**src/rtl/tnn_pkg.sv**
```systemverilog
// Shared constants and types for the TNN feature packer: vector geometry,
// FSM state encoding and the feature-to-classifier-input letter mapping.
package tnn_pkg;

  localparam int N_FEAT = 7;
  localparam int FEAT_W = 2;

  typedef logic [1:0] tnn_state_t;

  localparam tnn_state_t ST_COLLECT  = 2'd0;
  localparam tnn_state_t ST_PRESENT  = 2'd1;
  localparam tnn_state_t ST_HOLD_RES = 2'd2;

  // Feature index carried to each classifier input letter.
  localparam int FEAT_A = 0;
  localparam int FEAT_B = 1;
  localparam int FEAT_C = 2;
  localparam int FEAT_D = 3;
  localparam int FEAT_E = 4;
  localparam int FEAT_F = 5;
  localparam int FEAT_G = 6;

endpackage

```
**src/rtl/tnn_feature_packer_if.sv**
```systemverilog
// Bundles the serial-feature, packed-vector and class-result handshakes
// of the feature packer; slave is the packer side, master its environment.
interface tnn_feature_packer_if #(
  parameter int N_FEAT = tnn_pkg::N_FEAT,
  parameter int FEAT_W = tnn_pkg::FEAT_W
);

  logic                       s_valid;
  logic                       s_ready;
  logic [FEAT_W-1:0]          s_data;
  logic                       s_last;
  logic                       vec_valid;
  logic                       vec_ready;
  logic [N_FEAT*FEAT_W-1:0]   vec_data;
  logic                       cls_in;
  logic                       res_valid;
  logic                       res_ready;
  logic                       res_class;
  logic                       err_frame;

  modport slave (
    input  s_valid, s_data, s_last, vec_ready, cls_in, res_ready,
    output s_ready, vec_valid, vec_data, res_valid, res_class, err_frame
  );

  modport master (
    output s_valid, s_data, s_last, vec_ready, cls_in, res_ready,
    input  s_ready, vec_valid, vec_data, res_valid, res_class, err_frame
  );

endinterface

```
**src/rtl/tnn_feature_packer_result_reg.sv**
```systemverilog
// Holds one class result from the classifier until the consumer takes it.
module tnn_result_reg (
  input  logic clk,
  input  logic rst,
  input  logic load_i,
  input  logic cls_i,
  input  logic res_ready_i,
  output logic res_valid_o,
  output logic res_class_o
);

  logic res_valid_q;
  logic res_class_q;

  // Capture on vector handshake; the packer never loads while a result is held.
  always_ff @(posedge clk) begin
    if (rst) begin
      res_valid_q <= 1'b0;
      res_class_q <= 1'b0;
    end else if (load_i) begin
      res_valid_q <= 1'b1;
      res_class_q <= cls_i;
    end else if (res_ready_i) begin
      res_valid_q <= 1'b0;
    end
  end

  assign res_valid_o = res_valid_q;
  assign res_class_o = res_class_q;

endmodule

```
**src/rtl/tnn_feature_packer.sv**
```systemverilog
// Packs serial quantized features into one vector for the classifier core and
// registers the returned class bit; collection of the next vector overlaps delivery.
module tnn_feature_packer #(
  parameter int N_FEAT = tnn_pkg::N_FEAT,
  parameter int FEAT_W = tnn_pkg::FEAT_W
) (
  input  logic                clk,
  input  logic                rst,
  tnn_feature_packer_if.slave bus
);

  import tnn_pkg::*;

  localparam int CNT_W = $clog2(N_FEAT + 1);
  localparam int VEC_W = N_FEAT * FEAT_W;
  localparam logic [CNT_W-1:0] LAST_IDX = CNT_W'(N_FEAT - 1);

  tnn_state_t        state_q, state_d;
  logic [CNT_W-1:0]  cnt_q, cnt_d;
  logic [VEC_W-1:0]  slots_q, slots_d;
  logic [VEC_W-1:0]  vec_data_q, vec_data_d;
  logic              vec_valid_q, vec_valid_d;
  logic              s_ready_q, s_ready_d;
  logic              err_q, err_d;

  logic [VEC_W-1:0]  slots_wr_s;
  logic              beat_s;
  logic              at_last_s;
  logic              complete_s;
  logic              frame_err_s;
  logic              vec_hs_s;
  logic              res_valid_s;
  logic              res_class_s;
  logic              res_gone_s;

  assign beat_s      = bus.s_valid & s_ready_q;
  assign at_last_s   = (cnt_q == LAST_IDX);
  assign complete_s  = beat_s & bus.s_last & at_last_s;
  assign frame_err_s = beat_s & (bus.s_last ^ at_last_s);
  assign vec_hs_s    = vec_valid_q & bus.vec_ready;
  // True when the result register will be empty on the next cycle.
  assign res_gone_s  = ~res_valid_s | bus.res_ready;

  // Slot array with the current beat written into slot cnt.
  always_comb begin
    slots_wr_s = slots_q;
    for (int k = 0; k < N_FEAT; k++) begin
      if (cnt_q == CNT_W'(k)) begin
        slots_wr_s[k*FEAT_W +: FEAT_W] = bus.s_data;
      end else begin
        slots_wr_s[k*FEAT_W +: FEAT_W] = slots_q[k*FEAT_W +: FEAT_W];
      end
    end
  end

  // Collection counter, slots, presented vector and FSM next state.
  always_comb begin
    state_d     = state_q;
    cnt_d       = cnt_q;
    slots_d     = slots_q;
    vec_data_d  = vec_data_q;
    vec_valid_d = vec_valid_q;
    err_d       = 1'b0;

    if (frame_err_s) begin
      cnt_d   = {CNT_W{1'b0}};
      slots_d = {VEC_W{1'b0}};
      err_d   = 1'b1;
    end else if (complete_s) begin
      cnt_d      = {CNT_W{1'b0}};
      slots_d    = {VEC_W{1'b0}};
      vec_data_d = slots_wr_s;
    end else if (beat_s) begin
      cnt_d   = cnt_q + CNT_W'(1);
      slots_d = slots_wr_s;
    end else begin
      cnt_d = cnt_q;
    end

    case (state_q)
      ST_COLLECT: begin
        if (complete_s) begin
          state_d     = ST_PRESENT;
          vec_valid_d = res_gone_s;
        end else begin
          state_d = ST_COLLECT;
        end
      end
      ST_PRESENT: begin
        if (vec_hs_s) begin
          state_d     = ST_HOLD_RES;
          vec_valid_d = 1'b0;
          vec_data_d  = {VEC_W{1'b0}};
        end else if (!vec_valid_q && res_gone_s) begin
          vec_valid_d = 1'b1;
        end else begin
          vec_valid_d = vec_valid_q;
        end
      end
      ST_HOLD_RES: begin
        // A completed vector waits unpresented until the held result drains.
        if (complete_s) begin
          state_d     = ST_PRESENT;
          vec_valid_d = res_gone_s;
        end else if (res_gone_s) begin
          state_d = ST_COLLECT;
        end else begin
          state_d = ST_HOLD_RES;
        end
      end
      default: begin
        state_d     = ST_COLLECT;
        cnt_d       = {CNT_W{1'b0}};
        slots_d     = {VEC_W{1'b0}};
        vec_data_d  = {VEC_W{1'b0}};
        vec_valid_d = 1'b0;
      end
    endcase

    s_ready_d = (state_d != ST_PRESENT);
  end

  // State and output registers.
  always_ff @(posedge clk) begin
    if (rst) begin
      state_q     <= ST_COLLECT;
      cnt_q       <= {CNT_W{1'b0}};
      slots_q     <= {VEC_W{1'b0}};
      vec_data_q  <= {VEC_W{1'b0}};
      vec_valid_q <= 1'b0;
      s_ready_q   <= 1'b1;
      err_q       <= 1'b0;
    end else begin
      state_q     <= state_d;
      cnt_q       <= cnt_d;
      slots_q     <= slots_d;
      vec_data_q  <= vec_data_d;
      vec_valid_q <= vec_valid_d;
      s_ready_q   <= s_ready_d;
      err_q       <= err_d;
    end
  end

  tnn_result_reg u_result_reg (
    .clk         (clk),
    .rst         (rst),
    .load_i      (vec_hs_s),
    .cls_i       (bus.cls_in),
    .res_ready_i (bus.res_ready),
    .res_valid_o (res_valid_s),
    .res_class_o (res_class_s)
  );

  assign bus.s_ready   = s_ready_q;
  assign bus.vec_valid = vec_valid_q;
  assign bus.vec_data  = vec_data_q;
  assign bus.res_valid = res_valid_s;
  assign bus.res_class = res_class_s;
  assign bus.err_frame = err_q;

endmodule

```
**src/flat_wrapper.sv**
```systemverilog
// flat-port wrapper written by rule: the top's interface ports become plain ports
module tnn_feature_packer_flat import tnn_pkg::*;
#(
  parameter int N_FEAT = tnn_pkg::N_FEAT,
  parameter int FEAT_W = tnn_pkg::FEAT_W
)
  (clk, rst, bus_s_valid, bus_s_data, bus_s_last, bus_vec_ready, bus_cls_in, bus_res_ready, bus_s_ready, bus_vec_valid, bus_vec_data, bus_res_valid, bus_res_class, bus_err_frame);
  tnn_feature_packer_if #(.N_FEAT(N_FEAT), .FEAT_W(FEAT_W)) bus_i ();
  input  logic clk;
  input  logic rst;
  input wire logic [$bits(bus_i.s_valid)-1:0] bus_s_valid;
  input wire logic [$bits(bus_i.s_data)-1:0] bus_s_data;
  input wire logic [$bits(bus_i.s_last)-1:0] bus_s_last;
  input wire logic [$bits(bus_i.vec_ready)-1:0] bus_vec_ready;
  input wire logic [$bits(bus_i.cls_in)-1:0] bus_cls_in;
  input wire logic [$bits(bus_i.res_ready)-1:0] bus_res_ready;
  output wire logic [$bits(bus_i.s_ready)-1:0] bus_s_ready;
  output wire logic [$bits(bus_i.vec_valid)-1:0] bus_vec_valid;
  output wire logic [$bits(bus_i.vec_data)-1:0] bus_vec_data;
  output wire logic [$bits(bus_i.res_valid)-1:0] bus_res_valid;
  output wire logic [$bits(bus_i.res_class)-1:0] bus_res_class;
  output wire logic [$bits(bus_i.err_frame)-1:0] bus_err_frame;
  assign bus_i.s_valid = bus_s_valid;
  assign bus_i.s_data = bus_s_data;
  assign bus_i.s_last = bus_s_last;
  assign bus_i.vec_ready = bus_vec_ready;
  assign bus_i.cls_in = bus_cls_in;
  assign bus_i.res_ready = bus_res_ready;
  assign bus_s_ready = bus_i.s_ready;
  assign bus_vec_valid = bus_i.vec_valid;
  assign bus_vec_data = bus_i.vec_data;
  assign bus_res_valid = bus_i.res_valid;
  assign bus_res_class = bus_i.res_class;
  assign bus_err_frame = bus_i.err_frame;
  tnn_feature_packer #(.N_FEAT(N_FEAT), .FEAT_W(FEAT_W)) u_core (.clk(clk), .rst(rst), .bus(bus_i));
endmodule
```
**config.mk**
```make
export PLATFORM = ihp-sg13g2
export DESIGN_NAME = tnn_feature_packer_flat
export DESIGN_NICKNAME = d
export VERILOG_FILES = /design/src/rtl/tnn_pkg.sv /design/src/rtl/tnn_feature_packer_if.sv /design/src/rtl/tnn_feature_packer_result_reg.sv /design/src/rtl/tnn_feature_packer.sv /design/src/flat_wrapper.sv
export SDC_FILE = /design/constraint.sdc
export NUM_CORES = 1
export LEC_CHECK = 0
export BUFFER_PORTS_ARGS = -buffer_cell sg13g2_buf_4
export CORE_MARGIN = 20
export CORE_UTILIZATION = 40
export CTS_BUF_LIST = sg13g2_buf_16
export CTS_CLUSTER_DIAMETER = 50
export DETAILED_ROUTE_END_ITERATION = 10
export PLACE_DENSITY_LB_ADDON = 0.12
export SYNTH_ARGS = -nofsm -noshare
export SYNTH_HDL_FRONTEND = slang
export SYNTH_HIERARCHICAL = 1
export SYNTH_SLANG_ARGS = --single-unit
```
**constraint.sdc**
```tcl
create_clock -name clk -period 2 [get_ports clk]
set_input_delay 0.1 -clock clk [delete_from_list [all_inputs] [get_ports clk]]
set_output_delay 0.1 -clock clk [all_outputs]
set_load 0.02 [all_outputs]
```
======== Word level (Yosys, flattened, before mapping) ========
Cells that the tools add are included.
operators by class
  add/subtract/negate cells ............... 1
  equality and inequality tests ........... 11
  mux-type cells .......................... 23
  bitwise gates (word level) .............. 9
  reduce and logical (&&, ||, !) cells .... 9
operator list
  operator                                             count
  two-way mux 14 bit                                   3
  case mux 14 bit (2 select lines)                     1
  two-way mux 2 bit                                    10
  equality test 3 bit, second input constant           3
  two-way mux 1 bit                                    7
  equality test 3 x 2 -> 1 bit, second input constant  2
  case mux 2 bit (3 select lines)                      1
  AND 1 bit                                            5
  != test 2 x 1 -> 1 bit, second input constant        2
  OR reduction 4 bit                                   1
  adder 3 x 1 -> 3 bit, second input constant          1
  equality test 3 x 1 -> 1 bit, second input constant  1
  logical NOT 3 bit                                    1
  != test 3 x 2 -> 1 bit, second input constant        1
  OR reduction 3 bit                                   1
  equality test 2 x 1 -> 1 bit, second input constant  1
  equality test 2 bit, second input constant           1
  logical NOT 2 bit                                    1
  NOT 1 bit                                            2
  case mux 1 bit (2 select lines)                      1
  AND reduction 2 bit                                  1
  nonzero test 2 bit                                   1
  OR reduction 2 bit                                   1
  logical AND 1 bit                                    1
  3 further kinds                                      3
word-level totals
  register bits after elaboration ......... 38
  input bits .............................. 9

======== Depth between registers and ports, before layout ========
Gate-level depths: netlist of the first run.
  depth in word-level cells ............... 7
  mapped depth ............................ 6
  gate-level depth less buffers ........... 4

======== Modules after synthesis ========
The synthesis of the first run kept the hierarchy.
by module, submodules not included
  module              instances  cells each  area each (um^2)
  tnn_feature_packer  1          164         3151.6
  tnn_result_reg      1          9           159.7

======== Worst setup path before layout of the first run ========
Ideal clock, no wire load.
  kind .................................... reg-to-reg
  start ................................... register u_core.s_ready_q (netlist: u_core/bus.s_ready)
  end ..................................... register u_core.slots_q[0]
  setup time .............................. 0.117 ns
  arrival ................................. 0.832 ns
  path slack .............................. 1.051 ns
  stages on the path, launching flop included .. 5
  period minus slack after synthesis ...... 0.949 ns
  cells stage by stage .................... dfrbpq_1 > nand2_2 > nor4_1 > mux2_1 > and2_1
on the way
  word-level cells in the longest chain between the ends .. 4
  elaborated cells between the ends (all ways) .. 5
RTL lines
  element                              RTL line                   source
  start: declaration                   tnn_feature_packer.sv:23   logic s_ready_q, s_ready_d;
  start signal: assignment             tnn_feature_packer.sv:139  s_ready_q <= s_ready_d;
  AND 1 bit (*)                        tnn_feature_packer.sv:36   assign beat_s = bus.s_valid & s_ready_q;
  AND 1 bit (2 in series)              tnn_feature_packer.sv:38   assign complete_s = beat_s & bus.s_last & at_last_s;
  OR reduction 4 bit (no source line)  -
  end signal: assignment               tnn_feature_packer.sv:128  slots_q <= {VEC_W{1'b0}};
  end signal: assignment               tnn_feature_packer.sv:136  slots_q <= slots_d;
  end: declaration                     tnn_feature_packer.sv:20   logic [VEC_W-1:0] slots_q, slots_d;
Every way passes the cells marked *; elsewhere a longest branch is shown, timed or not.
A chain may end at the register's enable or synchronous reset.

======== Worst setup path after layout of the first run ========
  start ................................... register u_core.cnt_q[0]
  end ..................................... register u_core.slots_q[3]
on the way
  word-level cells in the longest chain between the ends .. 4
  elaborated cells between the ends (all ways) .. 7
RTL lines
  element                              RTL line                   source
  start: declaration                   tnn_feature_packer.sv:19   logic [CNT_W-1:0] cnt_q, cnt_d;
  start signal: assignment             tnn_feature_packer.sv:127  cnt_q <= {CNT_W{1'b0}};
  start signal: assignment             tnn_feature_packer.sv:135  cnt_q <= cnt_d;
  equality test 3 bit                  tnn_feature_packer.sv:37   assign at_last_s = (cnt_q == LAST_IDX);
  XOR 1 bit                            tnn_feature_packer.sv:39   assign frame_err_s = beat_s & (bus.s_last ^ at_last_s);
  AND 1 bit                            tnn_feature_packer.sv:39
  OR reduction 4 bit (no source line)  -
Parallel ways exist; a longest one is shown, timed or not.

==> results.cfg, run 1 <==
[power]
p_leak_nw = 254
power_density_mw_per_mm2 = 457
ir_worst_vdd_uv = 2880
power_w = 0.00195

[sta]
drv_fanout = 0
hold_viol = 0
fin_tns_setup_ns = 0
finalSetupViolCount = 0
tightest_slew_ns = 0.436
slew_headroom_pct = 82.6
fin_skew_ns = 0.000848
fmaxAchievable_mhz = 767
finalCritPeriodShare_pct = 65.2
min_period_ns = 1.30
worst_slack_ns = 0.695
grt_setup_unrepaired = no
slew_viol_final = 0

[clocking]
cts_max_path_buffers = 2
cts-root-buf = buf_16
htree_num_levels = 3
cts_setup_buffers = 0
cts_buffers = 9
cts_tree = built
clock_sinks = 36
worstSkewPairLatency_ns = 0.16
cts_resized = 0
clk_pin_slew_ns = 0.02
postCtsHoldBufs = 0

[hold_path]
hp-class = in -> reg
hold_start = rst

[floorplanning]
die_x_um = 131
initial_core_util_pct = 42.0
taps = 0
rows = 23
die_area_sq_mm = 0.0172
io_pins = 28
fp.dieH_um = 131
core_sq_mm = 0.00789

[route]
wl_metal2_mm = 2.78
drc = 0
drt-total-wl_mm = 5.29
routed_via_density = 5.30
drtIter0Drc = 63
drt-wirelength-per-cell_um = 21.5
dr.pass1.iters = 4
drtAntennaViolNets = 0
wl_metal4_um = 39
dr_wl_metal3_mm = 2.47
via_count = 1303

[job]
cap_violations = 0

[yosys]
ys_ff_latch = 36
yosys_warnings = 5
synth_area_sq_mm = 0.00331
synth.avg_cell_area_sq_um = 19.1
ys_types = 26
ys_seq_area_share_pct = 53.3
netlist_instances = 173

[final_layout]
diodes = 0
nFillCells = 440
syn_to_final_growth_pct = 28.8
layout-drive-gt1-share_pct = 24.4
nets = 253
final_cell_mix = 36 x dfrbpq_1, 36 x tiehi, 27 x buf_4

[global_routing]
overflow = 0
grt_pass1_vias = 1343
grt_pass1_wl_mm = 8.54
antenna_found_initial = 0
grt_max_degree = 9
grt.total_usage_pct = 4.57

[run_status]
outcome = complete, no violations

[critical_path]
cp-end-kind = flip-flop
arrival_ns = 1.35
required_ns = 2.04
cp-startpoint = u_core/cnt_q[0]
cp_max_fo = 8
reg2reg_from = u_core/cnt_q[0]
start_kind = flip-flop
path_class = reg -> reg

[placed_design]
hpwl_mm = 4.05
gp_congestion = 0.487
place_ws_ns = 0.682
port_buffers = 27
-- cells by family (layout without fill, tap and decap cells) --
group,count (synthesis),after routing,synth area share [%]
flip-flops,36,36,53.3
AO/OA/AOI/OAI,19,19,6.68
XOR/XNOR,3,3,1.32
AND/OR/NAND/NOR,82,82,24.1
other,2,36,0.438
multiplexers,14,14,7.67
buffers and inverters,17,56,6.58
-- cells in the mapped netlist (all sizes together) --
cell,number,share of area [%]
or2,2,0.55
a21oi,15,5.3
nor4,5,1.6
nand3,2,0.55
tiehi,2,0.44
nor3,10,4.1
inv,7,1.2
and3,3,1.2
nand2,24,6.0
dfrbpq,36,53
xnor2,3,1.3
mux2,14,7.7
nand3b,3,1.2
nor2,12,3.0
o21ai,2,0.55
buf,10,5.4
or4,1,0.49
and2,16,4.4
nand2b,4,1.1
a221oi,2,0.88
-- state kept, by name, summed over array words and instances, names as in the netlist --
name and count:
u_core/u_result_reg/res_valid_o 1, u_core/bus.vec_valid 1, u_core/bus.s_ready 1, u_core/slots_q 12, u_core/bus.err_frame 1, u_core/cnt_q 3, u_core/state_q 2, u_core/bus.vec_data 14
u_core/u_result_reg/res_class_o 1
-- path summary, 6_finish.rpt --
check             cells past startpoint                         endpoint  slack (ns)
hold / removal                        2  u_core/u_result_reg/res_class_o        0.09
setup reg to reg                      5                u_core/slots_q[3]        0.70
hold reg to reg                       2           u_core/bus.vec_data[2]        0.30
setup / recovery                      5                u_core/slots_q[3]        0.70
-- per-layer routing --
layer	GRT usage, %	share of wire, %	up-vias
Metal1	-	-	716
Metal4	0	0.74	0
Metal3	7.56	47	14
Metal2	11.2	53	573
Metal5	0	0	-
-- per-stage QoR --
step	std cells	hold WS (ns)	utilization, %	area [sq um]
floorplan	207	0.150	-	3560
global placement	233	0.262	48.6	3840
detailed placement	233	0.262	48.6	3840
CTS	246	0.0913	54.1	4270
global route	246	0.0958	54.1	4270
finish	246	0.0941	54.1	4270
-- where the power goes --
group / switching, W / internal [W]
clock network: 0.000248 / 0.000658
registers: 0.00000392 / 0.000982
logic: 0.0000328 / 0.0000237
-- worst max-delay path, cell delays in order (launching register included) --
cell and delay [ns]:
dfrbpq_1 0.23, nand3b_1 0.15, nand2_1 0.07, a221oi_1 0.38
buf_1 0.24, and2_1 0.12
-- layout make-up --
cell class	count	area [sq um]	share of cell area [%]
Clock buffer	9	408	9.57
Clock inverter	4	21.8	0.510
Inverter	7	38.1	0.893
Multi-Input combinational cell	118	1320	30.8
Sequential cell	36	1760	41.3
Tie cell	36	261	6.13
Timing Repair Buffer	36	457	10.7
No activity file was read; power rests on OpenSTA's default activity.
==> run 2: changes to the inputs <==
==> constraint.sdc (replaced) <==
create_clock -name clk -period 1.35 [get_ports clk]
set_input_delay 0.0675 -clock clk [delete_from_list [all_inputs] [get_ports clk]]
set_output_delay 0.0675 -clock clk [all_outputs]
set_load 0.02 [all_outputs]
==> run 2 against run 1 <==
First-iteration DRC count down 11%. Critical path depth did not move. Routed wire length shrank 2.1%. Die area stayed put. Sequential power up 48%. Combinational power is 49% higher. Utilization increased by 0.41 points. Largest cell class unchanged. Largest power group unchanged. Highest routed layer is now Metal3.
==> results.cfg, run 2 (synthesis results as in run 1) <==
[run_status]
outcome = complete, no violations

[sta]
finalCritPeriodShare_pct = 85.5
fmaxAchievable_mhz = 867
slew_viol_final = 0
min_period_ns = 1.15
drv_fanout = 0
finalSetupViolCount = 0
tightest_slew_ns = 0.345
whs_ns = 0.0609
fin_tns_setup_ns = 0
fin_skew_ns = 0.00233
slew_headroom_pct = 86.2
grt_setup_unrepaired = no
hold_viol = 0

[clocking]
htree_num_levels = 3
postCtsHoldBufs = 0
cts_max_path_buffers = 2
cts_buffers = 9
cts_resized = 0
clock_sinks = 36
cts_tree = built
cts-root-buf = buf_16
worstSkewPairLatency_ns = 0.16
clk_pin_slew_ns = 0.02
cts_setup_buffers = 0

[floorplanning]
fp.dieH_um = 131
die_x_um = 131
io_pins = 28
core_sq_mm = 0.00789
taps = 0
rows = 23
initial_core_util_pct = 42.0
die_area_sq_mm = 0.0172

[hold_path]
hp-class = in -> reg
hold_start = rst

[global_routing]
grt_pass1_wl_mm = 8.63
grt_max_degree = 9
grt.total_usage_pct = 4.63
grt_pass1_vias = 1393
antenna_found_initial = 0
overflow = 0

[placed_design]
port_buffers = 27
hpwl_mm = 3.96
gp_congestion = 0.487

[route]
drt-total-wl_mm = 5.18
drtAntennaViolNets = 0
drc = 0
drtIter0Drc = 56
drt-wirelength-per-cell_um = 20.8
dr.pass1.iters = 3
routed_via_density = 5.00
via_count = 1244

[critical_path]
cp-startpoint = u_core/cnt_q[1]
crit_buf_inv = 1
cp_max_fo = 8
reg2reg_from = u_core/cnt_q[1]
required_ns = 1.38
crit_family = simple AND/OR/NAND/NOR gates
cp-end-kind = flip-flop
arrival_ns = 1.19
path_cells = nand3b_1 -> nor2_2 -> buf_1 -> nand2_1 -> a21oi_1
max_stage_delay_ns = 0.25
start_kind = flip-flop
critPathSlowestCell = dfrbpq_1
path_class = reg -> reg
r2r_slack_ns = 0.20

[final_layout]
largest_reg_flops = 14
diodes = 0
syn_to_final_growth_pct = 29.8
nFillCells = 451
final_cell_mix = 36 x dfrbpq_1, 36 x tiehi, 28 x buf_4
nets = 256
layout-drive-gt1-share_pct = 25.3

[power]
p_leak_nw = 250
power_density_mw_per_mm2 = 671
ir_worst_vdd_uv = 4530

[job]
cap_violations = 0
==> run 2: cell types whose count changed in the layout (fill, tap and decap cells not counted), sizes merged <==
| cell | delta |
|---|---|
| buf | +3 |
==> run 2: layout make-up <==
class | count | area [sq um] | share of cell area [%]
Sequential cell | 36 | 1760 | 41.0
Multi-Input combinational cell | 118 | 1320 | 30.6
Timing Repair Buffer | 39 | 490 | 11.4
Clock buffer | 9 | 408 | 9.50
Tie cell | 36 | 261 | 6.08
Inverter | 7 | 38.1 | 0.886
Clock inverter | 4 | 21.8 | 0.507
==> run 2: path summary, 6_finish.rpt <==
kind,to,depth (start not counted)
max reg2reg,u_core/bus.vec_data[9],5
min,u_core/u_result_reg/res_class_o,2
max,u_core/bus.vec_data[9],5
min reg2reg,u_core/bus.vec_data[0],2
==> run 2: report_power, final <==
| group | switching, W | internal (W) | total, W |
|---|---|---|---|
| Clock | 0.000361 | 0.000975 | 0.00134 |
| Sequential | 0.00000620 | 0.00146 | 0.00146 |
| Combinational | 0.0000479 | 0.0000363 | 0.0000843 |
==> run 2: through the flow <==
step	instance area (sq um)	power (W)	setup WS (ns)	util, %	std cells
6_report	4300	0.00288	0.196	54.5	249
5_1_grt	4300	0.00297	0.0795	54.5	249
4_1_cts	4300	0.00291	0.198	54.5	249
3_5_place_dp	3870	0.00156	0.204	49.0	236
3_3_place_gp	3870	0.00156	0.213	49.0	236
2_1_floorplan	3560	0.00154	0.401	-	207
==> run 2: metal layers <==
layer	global-route usage [%]	up-vias	wire length, um
Metal4	0	0	0
Metal5	0	-	0
Metal3	7.52	0	2400
Metal1	-	727	-
Metal2	11.5	517	2780
==> run 3: changes to the inputs <==
--- a/config.mk
+++ b/config.mk
@@ -9,7 +9,7 @@
 export CORE_MARGIN = 20
 export CORE_UTILIZATION = 40
 export CTS_BUF_LIST = sg13g2_buf_16
-export CTS_CLUSTER_DIAMETER = 50
+export CTS_CLUSTER_DIAMETER = 150
 export DETAILED_ROUTE_END_ITERATION = 10
 export PLACE_DENSITY_LB_ADDON = 0.12
 export SYNTH_ARGS = -nofsm -noshare
==> constraint.sdc (replaced) <==
create_clock -name clk -period 1.1 [get_ports clk]
set_input_delay 0.055 -clock clk [delete_from_list [all_inputs] [get_ports clk]]
set_output_delay 0.055 -clock clk [all_outputs]
set_load 0.02 [all_outputs]
==> run 3 against run 2 <==
Via count increased by 6.1%. First-iteration DRC count increased by 30%. Clock power increased by 22%. Design area increased by 3.8%. Final cell count increased by 6.0%. Sequential share of layout area decreased by 1.5 points. Critical path type unchanged. Largest cell class unchanged.
==> results.cfg, run 3 (synthesis results as in run 1) <==
[run_status]
outcome = complete, no violations

[power]
pwr-share-clk_pct = 46.2
p_sw_w = 0.000516
seq_power_share_pct = 50.4
p_int_w = 0.00303
comb_power_share_pct = 3.4
p_leak_nw = 242
switching_share_pct = 14.5
power_density_mw_per_mm2 = 796
ir_worst_vdd_uv = 9310

[sta]
min_period_ns = 1.01
slew_headroom_pct = 91.5
tightest_slew_ns = 0.212
fin_tns_setup_ns = 0
drv_fanout = 0
slew_viol_final = 0
finalSetupViolCount = 0
grt_setup_unrepaired = yes
fmaxAchievable_mhz = 990
fin_skew_ns = 0.00238
hold_viol = 0
finalCritPeriodShare_pct = 91.9

[critical_path]
r2r_slack_ns = 0.09
cp_max_fo = 6
critPathSlowestCell = nor4_2
reg2reg_from = u_core/cnt_q[0]
r2r-end = u_core/slots_q[10]
arrival_ns = 1.06
max_stage_delay_ns = 0.21
start_kind = flip-flop
r2r_cells = 5
cp-end-kind = flip-flop
path_cells = buf_1 -> inv_1 -> nor4_2 -> mux2_1 -> and2_1
path_class = reg -> reg
required_ns = 1.14

[route]
dr.pass1.iters = 4
drc = 0
routed_via_density = 5.00
drt-wirelength-per-cell_um = 20.0
via_count = 1320
drtAntennaViolNets = 0
drt-total-wl_mm = 5.27
drtIter0Drc = 73

[clocking]
clock_sinks = 36
cts_buffers = 9
htree_num_levels = 3
cts-root-buf = buf_16
postCtsHoldBufs = 0
cts_max_path_buffers = 2
cts_tree = built
worstSkewPairLatency_ns = 0.16
clk_pin_slew_ns = 0.02

[placed_design]
placed_cells = 246
port_buffers = 27
gp_congestion = 0.495
hpwl_mm = 4.12

[floorplanning]
initial_core_util_pct = 42.0
die_area_sq_mm = 0.0172
die_x_um = 131
io_pins = 28
rows = 23
fp.dieH_um = 131
core_sq_mm = 0.00789
taps = 0

[job]
cap_violations = 0

[final_layout]
syn_to_final_growth_pct = 34.7
final_cell_mix = 36 x dfrbpq_1, 36 x tiehi, 30 x buf_4
layout-drive-gt1-share_pct = 26.9
fin_cells = 264
nets = 271
diodes = 0
largest_reg_flops = 14

[hold_path]
hold_end = u_core/u_result_reg/res_class_o
hold_depth = 2
hp-class = in -> reg
hold_start = rst

[global_routing]
overflow = 0
grt_pass1_vias = 1526
grt.total_usage_pct = 4.76
grt_max_degree = 9
grt_pass1_wl_mm = 9.01
antenna_found_initial = 0
[run 3: changes by cell type in the layout (fill, tap and decap cells not counted)]
| cell | previous run | this run |
|---|---|---|
| buf_1 | 9 | 20 |
| buf_2 | 2 | 4 |
| buf_4 | 28 | 30 |
| nor4_1 | 5 | 2 |
| nor4_2 | 0 | 3 |
| or2_1 | 2 | 1 |
| or2_2 | 0 | 1 |
[run 3: metal layers]
metal,vias up,track usage [%],wire [um]
Metal2,557,10.8,2730
Metal4,0,0,40
Metal3,6,8.49,2500
Metal5,-,0,0
Metal1,757,-,-
[run 3: per-stage QoR]
stage               area [sq um]  hold slack [ns]  power, W  setup slack (ns)  util, %
floorplan                   3560            0.105   0.00189             0.151        -
detailed placement          3940            0.211   0.00192            0.0224     50.0
finish                      4460           0.0469   0.00355            0.0896     56.5
global route                4460           0.0416   0.00366           0.00380     56.5
CTS                         4370           0.0399   0.00358            0.0130     55.4
global placement            3940            0.210   0.00192            0.0257     50.0
[run 3: area by class of cell]
type | instances | area [sq um]
Tie cell | 36 | 261
Sequential cell | 36 | 1760
Fill cell | 441 | 3430
Clock inverter | 4 | 21.8
Inverter | 7 | 38.1
Clock buffer | 9 | 408
Multi-Input combinational cell | 118 | 1350
Timing Repair Buffer | 54 | 617
[run 3: worst max-delay path by stage]
stage / slack (ns) / cells past startpoint / from / endpoint
after CTS: 0.01 / 5 / u_core/cnt_q[0] / u_core/slots_q[10]
after floorplan: 0.15 / 4 / u_core/bus.s_ready / u_core/slots_q[0]
final: 0.09 / 5 / u_core/cnt_q[0] / u_core/slots_q[10]
after detailed placement: 0.02 / 5 / u_core/cnt_q[0] / u_core/slots_q[10]
after global placement: 0.03 / 5 / u_core/cnt_q[0] / u_core/slots_q[11]
after global routing: 0.004 / 4 / u_core/bus.s_ready / u_core/cnt_q[0]
[run 3: repair_timing]
action                     in CTS  in global routing
hold endpoints to repair        0                  0
setup buffers                   0                  5
setup endpoints to repair       0                 20
gates resized for setup         0                  9
[run 3: power by group through the flow]
| stage | Combinational (W) | Sequential (W) | Clock, W |
|---|---|---|---|
| global placement | 0.000115 | 0.00180 | 0 |
| floorplan | 0.0000816 | 0.00180 | 0 |
| detailed placement | 0.000114 | 0.00180 | 0 |
| CTS | 0.000115 | 0.00179 | 0.00167 |
| finish | 0.000119 | 0.00179 | 0.00164 |
| global route | 0.000135 | 0.00179 | 0.00173 |
[run 3: worst max-delay path: cells and delay by family (launching register included)]
kind / cells / cell delay (ns)
simple gates: 2 / 0.29
buf+inv: 2 / 0.24
flops: 1 / 0.17
mux: 1 / 0.20
